### src/rtl/resource_sched_pkg.sv
// Shared types and constants for the resource scheduler: owner encodings,
// in-flight tag layout, arbitration modes and the per-owner squash helper.
package resource_sched_pkg;

    localparam logic OWNER_P1 = 1'b0;
    localparam logic OWNER_P2 = 1'b1;

    typedef enum logic {
        MODE_RR  = 1'b0,
        MODE_TDM = 1'b1
    } mode_e;

    typedef struct packed {
        logic valid;
        logic owner;
    } tag_t;

    // Drop the valid bit of a tag whose owner is being flushed this cycle.
    function automatic tag_t squash_tag(input tag_t t, input logic f1, input logic f2);
        tag_t r;
        r = t;
        if ((f1 && (t.owner == OWNER_P1)) || (f2 && (t.owner == OWNER_P2))) begin
            r.valid = 1'b0;
        end
        return r;
    endfunction

endpackage

### src/rtl/sched_tag_pipe.sv
// RES_LATENCY-deep shift register of {valid, owner} tags that mirrors the
// resource pipeline, with per-owner squash on flush.
module sched_tag_pipe
    import resource_sched_pkg::*;
#(
    parameter int unsigned RES_LATENCY = 2
) (
    input  logic clk,
    input  logic reset,
    input  tag_t i_tag,
    input  logic i_flush_1,
    input  logic i_flush_2,
    output tag_t o_last,
    output logic o_busy
);

    tag_t r_stage [RES_LATENCY];
    logic w_busy;

    always_ff @(posedge clk) begin
        if (!reset) begin
            for (int unsigned k = 0; k < RES_LATENCY; k++) begin
                r_stage[k] <= '0;
            end
        end else begin
            r_stage[0] <= squash_tag(i_tag, i_flush_1, i_flush_2);
            for (int unsigned k = 1; k < RES_LATENCY; k++) begin
                r_stage[k] <= squash_tag(r_stage[k-1], i_flush_1, i_flush_2);
            end
        end
    end

    always_comb begin
        w_busy = 1'b0;
        for (int unsigned k = 0; k < RES_LATENCY; k++) begin
            w_busy = w_busy | r_stage[k].valid;
        end
    end

    assign o_last = r_stage[RES_LATENCY-1];
    assign o_busy = w_busy;

endmodule

### src/rtl/resource_scheduler.sv
// Arbitrates the shared resource between two pipelines (round-robin or fixed
// TDM slots), routes results back by owner tag and counts stall cycles.
module resource_scheduler
    import resource_sched_pkg::*;
#(
    parameter int unsigned RES_LATENCY = 2,
    parameter int unsigned SLOT_LEN    = 4,
    parameter int unsigned CNT_W       = 16
) (
    input  logic             clk,
    input  logic             reset,
    input  logic             mode_tdm,
    input  logic             req_1,
    input  logic             req_2,
    input  logic             flush_1,
    input  logic             flush_2,
    output logic             grant_1,
    output logic             grant_2,
    output logic             rsp_valid_1,
    output logic             rsp_valid_2,
    output logic [CNT_W-1:0] stall_cnt_1,
    output logic [CNT_W-1:0] stall_cnt_2,
    output logic             busy
);

    localparam int unsigned SLOT_W = (SLOT_LEN > 1) ? $clog2(SLOT_LEN) : 1;
    localparam logic [SLOT_W-1:0] SLOT_LAST = SLOT_W'(SLOT_LEN - 1);

    logic              r_rr_ptr;
    logic [SLOT_W-1:0] r_slot_cnt;
    logic              r_slot_owner;
    mode_e             r_mode;
    logic [CNT_W-1:0]  r_stall_1;
    logic [CNT_W-1:0]  r_stall_2;

    mode_e w_mode;
    logic  w_mode_chg;
    logic  w_ereq_1;
    logic  w_ereq_2;
    logic  w_grant_1;
    logic  w_grant_2;
    tag_t  w_tag_in;
    tag_t  w_last;
    logic  w_pipe_busy;

    assign w_mode     = mode_e'(mode_tdm);
    assign w_mode_chg = (w_mode != r_mode);
    assign w_ereq_1   = req_1 & ~flush_1;
    assign w_ereq_2   = req_2 & ~flush_2;

    always_comb begin
        w_grant_1 = 1'b0;
        w_grant_2 = 1'b0;
        if (reset) begin
            if (w_mode == MODE_TDM) begin
                w_grant_1 = w_ereq_1 & (r_slot_owner == OWNER_P1);
                w_grant_2 = w_ereq_2 & (r_slot_owner == OWNER_P2);
            end else if (w_ereq_1 && w_ereq_2) begin
                w_grant_1 = (r_rr_ptr == OWNER_P1);
                w_grant_2 = (r_rr_ptr == OWNER_P2);
            end else begin
                w_grant_1 = w_ereq_1;
                w_grant_2 = w_ereq_2;
            end
        end
    end

    always_ff @(posedge clk) begin
        r_mode <= w_mode;
        if (!reset) begin
            r_rr_ptr <= OWNER_P1;
        end else if ((w_mode == MODE_RR) && w_ereq_1 && w_ereq_2) begin
            r_rr_ptr <= ~r_rr_ptr;
        end
    end

    // The slot counter parks at slot 0 / owner P1 outside TDM, so entering TDM
    // always starts with a full P1 slot no matter how long RR ran.
    always_ff @(posedge clk) begin
        if (!reset || w_mode_chg || (w_mode == MODE_RR)) begin
            r_slot_cnt   <= '0;
            r_slot_owner <= OWNER_P1;
        end else if (r_slot_cnt == SLOT_LAST) begin
            r_slot_cnt   <= '0;
            r_slot_owner <= ~r_slot_owner;
        end else begin
            r_slot_cnt   <= r_slot_cnt + SLOT_W'(1);
        end
    end

    always_ff @(posedge clk) begin
        if (!reset) begin
            r_stall_1 <= '0;
            r_stall_2 <= '0;
        end else begin
            if (req_1 && !w_grant_1 && (r_stall_1 != '1)) begin
                r_stall_1 <= r_stall_1 + CNT_W'(1);
            end
            if (req_2 && !w_grant_2 && (r_stall_2 != '1)) begin
                r_stall_2 <= r_stall_2 + CNT_W'(1);
            end
        end
    end

    always_comb begin
        w_tag_in       = '0;
        w_tag_in.valid = w_grant_1 | w_grant_2;
        w_tag_in.owner = w_grant_2 ? OWNER_P2 : OWNER_P1;
    end

    sched_tag_pipe #(
        .RES_LATENCY (RES_LATENCY)
    ) u_tag_pipe (
        .clk       (clk),
        .reset     (reset),
        .i_tag     (w_tag_in),
        .i_flush_1 (flush_1),
        .i_flush_2 (flush_2),
        .o_last    (w_last),
        .o_busy    (w_pipe_busy)
    );

    assign grant_1     = w_grant_1;
    assign grant_2     = w_grant_2;
    assign rsp_valid_1 = reset & w_last.valid & (w_last.owner == OWNER_P1) & ~flush_1;
    assign rsp_valid_2 = reset & w_last.valid & (w_last.owner == OWNER_P2) & ~flush_2;
    assign busy        = reset & w_pipe_busy;
    assign stall_cnt_1 = r_stall_1;
    assign stall_cnt_2 = r_stall_2;

endmodule

### config.mk
export PLATFORM = asap7
export DESIGN_NAME = resource_scheduler
export DESIGN_NICKNAME = d
export VERILOG_FILES = /design/src/rtl/resource_sched_pkg.sv /design/src/rtl/sched_tag_pipe.sv /design/src/rtl/resource_scheduler.sv
export SDC_FILE = /design/constraint.sdc
export NUM_CORES = 1
export LEC_CHECK = 0
export ABC_AREA = 1
export ABC_CLOCK_PERIOD_IN_PS = 666
export BUFFER_PORTS_ARGS = -buffer_cell BUFx2_ASAP7_75t_R
export CAP_MARGIN = 20
export CORE_ASPECT_RATIO = 0.8
export CORE_MARGIN = 1
export CORE_UTILIZATION = 57
export CORNER = WC
export DETAILED_ROUTE_END_ITERATION = 7
export PLACE_DENSITY = 0.89
export SYNTH_ARGS = -nofsm -noshare
export SYNTH_HDL_FRONTEND = slang
export SYNTH_SLANG_ARGS = --single-unit
### constraint.sdc
# times in ps, capacitances in fF
create_clock -name clk -period 666 [get_ports clk]
set_input_delay 66.6 -clock clk [delete_from_list [all_inputs] [get_ports clk]]
set_output_delay 66.6 -clock clk [all_outputs]
set_load 2 [all_outputs]
==> impl_metrics.toml, run 1 <==
[cts]
clockBufferDepth = 2
cts-root-buf = "BUFx2"
cts.clk_slew.worst_paths_ps = 57
cts-htree-levels = 2
cts_setup_buffers = 0
cts_made_buffers = 5
numClockSinks = 41
clk_latency_ps = 82
cts_tree = "done"

[critical_path]
ff2ff_setup_slack_ps = 202
end_kind = "flip-flop"
crit_start = "stall_cnt_2[0]"
critPathLaunchType = "flip-flop"
ff2ff_path_depth = 8
critical_path_class = "reg -> reg"
worst-path-max-fanout = 16
arrival_ps = 522
r2r-start = "stall_cnt_2[0]"
reg2reg_to = "stall_cnt_2[13]"
cp.required_ps = 724

[routing]
wl_m2_um = 250
routed.top_layer = "M5"
wl_um = 616
drc = 0
drt_iter0_markers = 65
routed-wl-m4_um = 54
ant_nets = 0
vias = 2547
wl_per_cell_um = 1.50
m3_length_um = 293
dr.pass1.iters = 2
vias_per_cell = 6.20

[floorplanning]
core_sq_um = 63.7
die_h_um = 9.31
row_count = 26
dieArea_sq_um = 104
io_pins = 44
initial_core_util = 0.599
die_w_um = 11.1

[synthesis]
ys_top_cells_by_count = "50 x NAND2x1, 46 x INVx1, 41 x DFFHQNx1"
yosysSeqAreaShare = 0.314
synthArstFlopShare = 0
synth-seq-cells = 41
synth_top_area_frac = 0.314
yosysTopAreaCell = "DFFHQNx1"
synth_flop_cell = "DFFHQNx1"
synth_nets = 322
syn-cell-area_sq_um = 38.1
ys_types = 26
synth.area.top_cells = "DFFHQNx1 31%, NAND2x1 11%, AOI21x1 11%"
synth.most_common_cell = "NAND2x1"
synthCells = 315
avgSynthCellArea_sq_um = 0.121
yosys_warnings = 1

[sta]
hold_viol = 0
setup_slack_ps = 202
maxSlewHeadroom = 0.349
fin_skew_ps = 8.65
timing.final.crit_period_ps = 464
fmax_ghz = 2.15
period_share = 0.697
tightest_slew_ps = 208
tns_ps = 0
setup_viol = 0
rsz0062_at_grt = "false"
slew_violations = 0

[global_route]
grt_max_degree = 23
grt_pass1_vias = 2528
grt_pass1_wl_um = 1080
overflow = 0
groute.usage.overall = 0.0787

[outcome]
status = "finished, final reports clean"

[hold_path]
hp-start = "mode_tdm"
min_to = "r_mode"
hold_path_depth = 2
hold_class = "in -> reg"

[power]
peakVddDrop_uv = 843
p_leak_nw = 515
power_density_mw_per_mm2 = 2420

[layout]
nets = 365
area_growth_pct = 11.2
drive_above_1_share = 0.292
antennaDiodeCount = 0

[placed_design]
hpwl_um = 493
io_buffers = 43
gp_congestion = 0.530
preCtsSetupSlack_ps = 177

[job]
max-cap-violations = 0
==> worst max-delay path, stage by stage (launching register included) <==
cell and delay [ps]:
DFFHQNx1 118, NOR2x2 44, NAND2x2 41, NOR2x2 41, NAND3x2 31, NAND2x2 56, INVx6 52, AOI21x1 32
NOR2x2 17
==> power breakdown <==
| part | internal [W] | switching (W) |
|---|---|---|
| registers | 0.0000584 | 0.00000142 |
| logic | 0.00000498 | 0.00000935 |
| clock network | 0.00000979 | 0.0000182 |
==> cells in the final DEF, fill, tap and decap left out, types with 4 or more instances in the layout <==
cell      netlist  routed
BUFx2           4      51
NAND2x1        50      50
INVx1          46      46
DFFHQNx1       41      41
AOI21x1        37      37
NOR2x1         37      37
OAI21x1        18      18
XOR2x2         15      15
AND3x1         13      13
AND2x2          9       9
NOR2x2          8       8
INVx2           7       7
OA21x2          4       4
NAND2x2         4       4
==> metrics by stage <==
step,instances,area (sq um),total power (W),util,hold slack [ps]
final,411,42.4,0.000103,0.666,14.9
after global routing,411,42.4,0.000106,0.666,6.66
after CTS,411,42.4,0.000103,0.666,12.7
after detailed placement,402,41.7,0.0000772,0.655,80.0
after global placement,402,41.7,0.0000769,0.655,78.8
after floorplan,315,38.1,0.0000753,-,50.6
==> sequential cells by signal, summed over array words and instances, names as in the netlist <==
register            cells
r_slot_cnt              2
stall_cnt_1            16
stall_cnt_2            16
r_slot_owner            1
r_mode                  1
r_rr_ptr                1
u_tag_pipe.r_stage      4
==> logic make-up after synthesis <==
logic type,Yosys count,synth area share
DFF,41,0.314
and+or+nand+nor,133,0.338
AOI/OAI and AO/OA,62,0.187
buffers and inverters,64,0.0983
xor gates and xnor gates,15,0.0631
==> how the worst max path moves through the flow <==
| stage | end | slack (ps) |
|---|---|---|
| 3_5_place_dp | r_slot_cnt[1] | 177 |
| 4_1_cts | stall_cnt_2[13] | 207 |
| 6_report | stall_cnt_2[13] | 202 |
| 2_1_floorplan | stall_cnt_2[13] | 269 |
| 3_3_place_gp | r_slot_cnt[1] | 185 |
| 5_1_grt | stall_cnt_2[4] | 184 |
==> routing by layer <==
metal	GRT usage	vias to the layer above
M1	-	1057
M2	0.177	1340
M3	0.152	120
M4	0.0343	30
M5	0.0207	0
M6	0	0
M7	0	-
==> cell type report <==
class | count | area, sq um
flip-flops and latches | 41 | 12.0
fillers | 330 | 21.3
inverters | 55 | 2.61
repair buffers | 45 | 3.28
well taps | 52 | 1.52
clock inverters | 1 | 0.0729
clock buffers | 7 | 0.554
multi-input cells | 210 | 22.4
==> timing repair <==
action | CTS | global route
hold endpoints to repair | 1 | 0
gates resized for setup | 0 | 0
hold buffers | 1 | 0
(Power assumes the default switching activity.)
==> inputs of run 2 (changes only) <==
- ABC_AREA: 1 -> 0
- ABC_CLOCK_PERIOD_IN_PS: 666 -> 480
- CORE_UTILIZATION: 57 -> 56
- clock period: 666 -> 480 ps (I/O delays scaled with it)
==> run 2 against run 1 <==
Effect of this change:
- synthesized area fell by 15%
- clock skew up 2.8 ps
- core utilization is 0.31 points higher
- largest power group unchanged
- routed wire length decreased by 8.6%
- combinational power down 9%
- via count shrank 7.5%
- synthesized cell count down 18%
- worst hold slack worse by 8.3 ps
- highest routed layer unchanged
- non-clock buffer count is 5 higher
==> impl_metrics.toml, run 2 <==
[critical_path]
end_kind = "flip-flop"
worst-path-max-fanout = 15
critical_path_class = "reg -> reg"
ff2ff_path_depth = 6
critPathLaunchType = "flip-flop"
cp.required_ps = 560
arrival_ps = 519

[layout]
final_cell_mix = "54 x BUFx2, 46 x INVx1, 41 x DFFHQNx1"
antennaDiodeCount = 0
drive_above_1_share = 0.375
final_cell_area_sq_um = 36.5
fill_cells = 302
instances_no_fill = 347
layout_commonest_cell = "BUFx2"
finish.utilization = 0.669
area_growth_pct = 13.3
nets = 305

[cts]
clk_latency_ps = 83
cts_made_buffers = 5
numClockSinks = 41
cts_setup_buffers = 0
cts.clk_slew.worst_paths_ps = 60
cts_tree = "done"
clockBufferDepth = 2
cts-root-buf = "BUFx2"
cts-htree-levels = 2
cts_resized = 0

[floorplanning]
dieArea_sq_um = 92.1
die_w_um = 10.5
initial_core_util = 0.590
die_h_um = 8.78
io_pins = 44
core_sq_um = 54.6
row_count = 24

[routing]
ant_nets = 0
wl_per_cell_um = 1.62
vias = 2357
vias_per_cell = 6.79
wl_um = 563
drc = 0
dr.pass1.iters = 4
drt_iter0_markers = 43

[synthesis]
syn-cell-area_sq_um = 32.2
synth-seq-cells = 41
synthArstFlopShare = 0
yosysSeqAreaShare = 0.371
avgSynthCellArea_sq_um = 0.124
ys_top_cells_by_count = "46 x INVx1, 41 x DFFHQNx1, 16 x AO21x1"
yosys_warnings = 1
synth_flop_cell = "DFFHQNx1"
synth_top_area_frac = 0.371
synth.most_common_cell = "INVx1"
synth.area.top_cells = "DFFHQNx1 37%, INVx1 6.2%, OA211x2 5.4%"
synth_nets = 266
synthCells = 259
yosysTopAreaCell = "DFFHQNx1"
ys_types = 32

[placed_design]
dp.cells = 336
io_buffers = 43
placed_area_sq_um = 35.3
gp_congestion = 0.531
preCtsSetupSlack_ps = 46.9
hpwl_um = 428

[sta]
hold_viol = 0
fmax_ghz = 2.28
fin_skew_ps = 11.5
slew_violations = 0
rsz0062_at_grt = "false"
tns_ps = 0
maxSlewHeadroom = 0.469
setup_slack_ps = 41.2
period_share = 0.914
timing.final.crit_period_ps = 439
setup_viol = 0
tightest_slew_ps = 170

[global_route]
grt_pass1_vias = 2126
grt_max_degree = 34
grt_pass1_wl_um = 912
groute.usage.overall = 0.0758
overflow = 0

[power]
power_density_mw_per_mm2 = 4110
p_leak_nw = 485
peakVddDrop_uv = 1960

[hold_path]
hold_class = "in -> reg"
hold_path_depth = 2

[job]
max-cap-violations = 0

[outcome]
status = "finished, final reports clean"
## run 2: cell type report
class / count / area, sq um / share of cell area
clock buffer: 7 / 0.919 / 0.0251
clock inverter: 1 / 0.0729 / 0.00200
sequential: 41 / 12.0 / 0.327
tap: 48 / 1.40 / 0.0383
multi-input combinational: 154 / 16.5 / 0.452
timing repair buffer: 50 / 3.66 / 0.100
inverter: 46 / 2.01 / 0.0551
## run 2: layer usage
layer / wire length [um] / part of all wire / track usage
M2: 223 / 0.40 / 0.174
M3: 262 / 0.47 / 0.144
M4: 55 / 0.098 / 0.0273
M5: 22 / 0.039 / 0.0236
M6: 0 / 0 / 0
M7: 0 / 0 / 0
## run 2: cell families (layout without fill, tap and decap cells)
| group | Yosys count | count (layout) | share of synthesized area |
|---|---|---|---|
| xor gates and xnor gates | 3 | 3 | 0.0149 |
| DFF | 41 | 41 | 0.371 |
| buffers and inverters | 64 | 104 | 0.117 |
| AOI/OAI and AO/OA | 58 | 58 | 0.214 |
| and+or+nand+nor | 93 | 93 | 0.284 |
## run 2: repair_timing
item / in CTS / in global routing
endpoints found under the hold margin: 1 / 1
hold buffers: 2 / 1
endpoints found under the setup margin: 0 / 0
## run 2: through the flow
| stage | hold WS, ps | power, W |
|---|---|---|
| 6_report | 6.58 | 0.000150 |
| 5_1_grt | 2.87 | 0.000153 |
| 4_1_cts | 0.403 | 0.000151 |
| 3_5_place_dp | 69.6 | 0.0000981 |
| 3_3_place_gp | 69.4 | 0.0000980 |
| 2_1_floorplan | 32.0 | 0.0000955 |
## run 2: worst paths after layout
kind	start	endpoint	slack, ps
worst min register to register	u_tag_pipe.r_stage[0][1]	u_tag_pipe.r_stage[0][3]	79
worst max-delay path	stall_cnt_2[4]	stall_cnt_2[9]	41
worst min-delay path	reset	stall_cnt_2[10]	7
worst max register to register	stall_cnt_2[4]	stall_cnt_2[9]	41
## run 2: worst max-delay path: stages, from the launching register on
cell and delay [ps]:
DFFHQNx1 112, OR4x2 92, NOR3x2 30, AO221x2 69
BUFx3 59, OAI21x1 19, OA211x2 55
## run 2: power breakdown
part / internal, W / total (W) / switching, W
clock: 0.0000284 / 0.0000550 / 0.0000266
sequential: 0.0000805 / 0.0000817 / 0.00000113
combinational: 0.00000555 / 0.0000134 / 0.00000746
total: 0.000114 / 0.000150 / 0.0000352
==> inputs of run 3 (changes only) <==
- ABC_AREA: 0 -> 1
- CORE_UTILIZATION: 56 -> 57
==> run 3 against run 2 <==
Effect of this change:
- via count increased by 7.6%
- critical path type unchanged
- die area increased by 13%
- global-route usage increased by 0.43 points
- power increased by 1.7%
- largest cell class unchanged
- clock power decreased by 11%
- clock skew increased by 0.51 ps
- worst setup slack got worse by 7.8 ps
==> impl_metrics.toml, run 3 (synthesis gave the netlist of run 1 again) <==
[critical_path]
end_kind = "flip-flop"
worst-path-max-fanout = 15
arrival_ps = 503
critical_path_class = "reg -> reg"
cp.required_ps = 537
critPathLaunchType = "flip-flop"

[sta]
hold_viol = 0
fmax_ghz = 2.24
maxSlewHeadroom = 0.574
fin_skew_ps = 12.0
tns_ps = 0
timing.final.crit_period_ps = 447
rsz0062_at_grt = "false"
slew_violations = 0
period_share = 0.931
tightest_slew_ps = 136
setup_viol = 0

[floorplanning]
die_h_um = 9.31
die_w_um = 11.1
initial_core_util = 0.599
core_sq_um = 63.7
row_count = 26
dieArea_sq_um = 104
io_pins = 44

[cts]
clk_latency_ps = 83
cts_made_buffers = 5
clockBufferDepth = 2
cts.clk_slew.worst_paths_ps = 58
cts_setup_buffers = 0
cts_hold_buf = 2
cts_tree = "done"
cts-htree-levels = 2
cts_resized = 0
cts-root-buf = "BUFx2"
numClockSinks = 41

[global_route]
grt_pass1_vias = 2542
grt_max_degree = 17
groute.usage.overall = 0.0801
overflow = 0
grt_pass1_wl_um = 1090

[layout]
layout_commonest_cell = "BUFx2"
drive_above_1_share = 0.298
fill_cells = 347
area_growth_pct = 12.5
nets = 368
instances_no_fill = 414
antennaDiodeCount = 0
final_cell_mix = "52 x BUFx2, 50 x NAND2x1, 46 x INVx1"

[job]
max-cap-violations = 0

[routing]
drt_iter0_markers = 31
wl_um = 644
vias_per_cell = 6.13
ant_nets = 0
wl_per_cell_um = 1.56
vias = 2537
dr.pass1.iters = 3
drc = 0

[hold_path]
hold_class = "in -> reg"

[power]
power_density_mw_per_mm2 = 3560
p_leak_nw = 525
peakVddDrop_uv = 1330

[placed_design]
hpwl_um = 514
io_buffers = 43
dp.cells = 404
gp_congestion = 0.557

[outcome]
status = "finished, final reports clean"
[run 3: changes by cell type in the layout (fill, tap and decap cells not counted), moves of 8 or more]
| cell | previous run | this run |
|---|---|---|
| OR3x1 | 12 | 3 |
| NOR2x1 | 7 | 37 |
| OR2x2 | 8 | 0 |
| NOR2x2 | 0 | 8 |
| OA211x2 | 15 | 1 |
| XOR2x2 | 1 | 15 |
| AOI21x1 | 4 | 37 |
| OR4x1 | 14 | 0 |
| NAND2x1 | 6 | 50 |
| AO21x1 | 16 | 2 |
[run 3: routing by layer]
metal / routed length [um] / GRT usage / share of wire / up-vias
M1: - / - / - / 1064
M2: 260 / 0.185 / 0.40 / 1324
M3: 312 / 0.155 / 0.48 / 118
M4: 50 / 0.0273 / 0.078 / 31
M5: 21 / 0.0223 / 0.033 / 0
M6: 0 / 0 / 0 / 0
M7: 0 / 0 / 0 / -
[run 3: cell type report]
class | instances | area [sq um] | share of cell area
flip-flops and latches | 41 | 12.0 | 0.279
well taps | 52 | 1.52 | 0.0354
multi-input cells | 210 | 22.4 | 0.523
repair buffers | 48 | 3.53 | 0.0823
inverters | 55 | 2.61 | 0.0609
clock buffers | 8 | 0.846 | 0.0197
[run 3: critical path, stage by stage, from the launching register on]
cell	delay, ps
DFFHQNx1	117
NOR2x2	45
NAND2x2	43
NOR2x2	41
INVx3	23
NOR2x2	21
NOR2x2	66
OAI21x1	37
AOI21x1	24
[run 3: path summary, 6_finish.rpt]
path | startpoint | to | slack (ps) | cells past startpoint
min | reset | stall_cnt_1[2] | 13 | 3
min reg2reg | stall_cnt_2[15] | stall_cnt_2[15] | 80 | 1
max | stall_cnt_1[0] | stall_cnt_1[12] | 33 | 8
max reg2reg | stall_cnt_1[0] | stall_cnt_1[12] | 33 | 8
[run 3: where the power goes]
part / internal (W) / total (W) / switching [W]
registers: 0.0000810 / 0.0000831 / 0.00000197
logic: 0.00000708 / 0.0000207 / 0.0000132
clock network: 0.0000236 / 0.0000489 / 0.0000253
total: 0.000112 / 0.000153 / 0.0000405
[run 3: metrics by stage]
stage	setup slack, ps	hold WS (ps)	cell area [sq um]	total power [W]	utilization
final	33.4	12.6	42.9	0.000153	0.673
after global routing	20.7	8.60	42.9	0.000157	0.673
after CTS	36.2	10.1	42.9	0.000154	0.673
after detailed placement	47.1	65.7	41.9	0.000107	0.658
after global placement	50.8	65.7	41.9	0.000107	0.658
after floorplan	83.2	32.0	38.1	0.000104	-
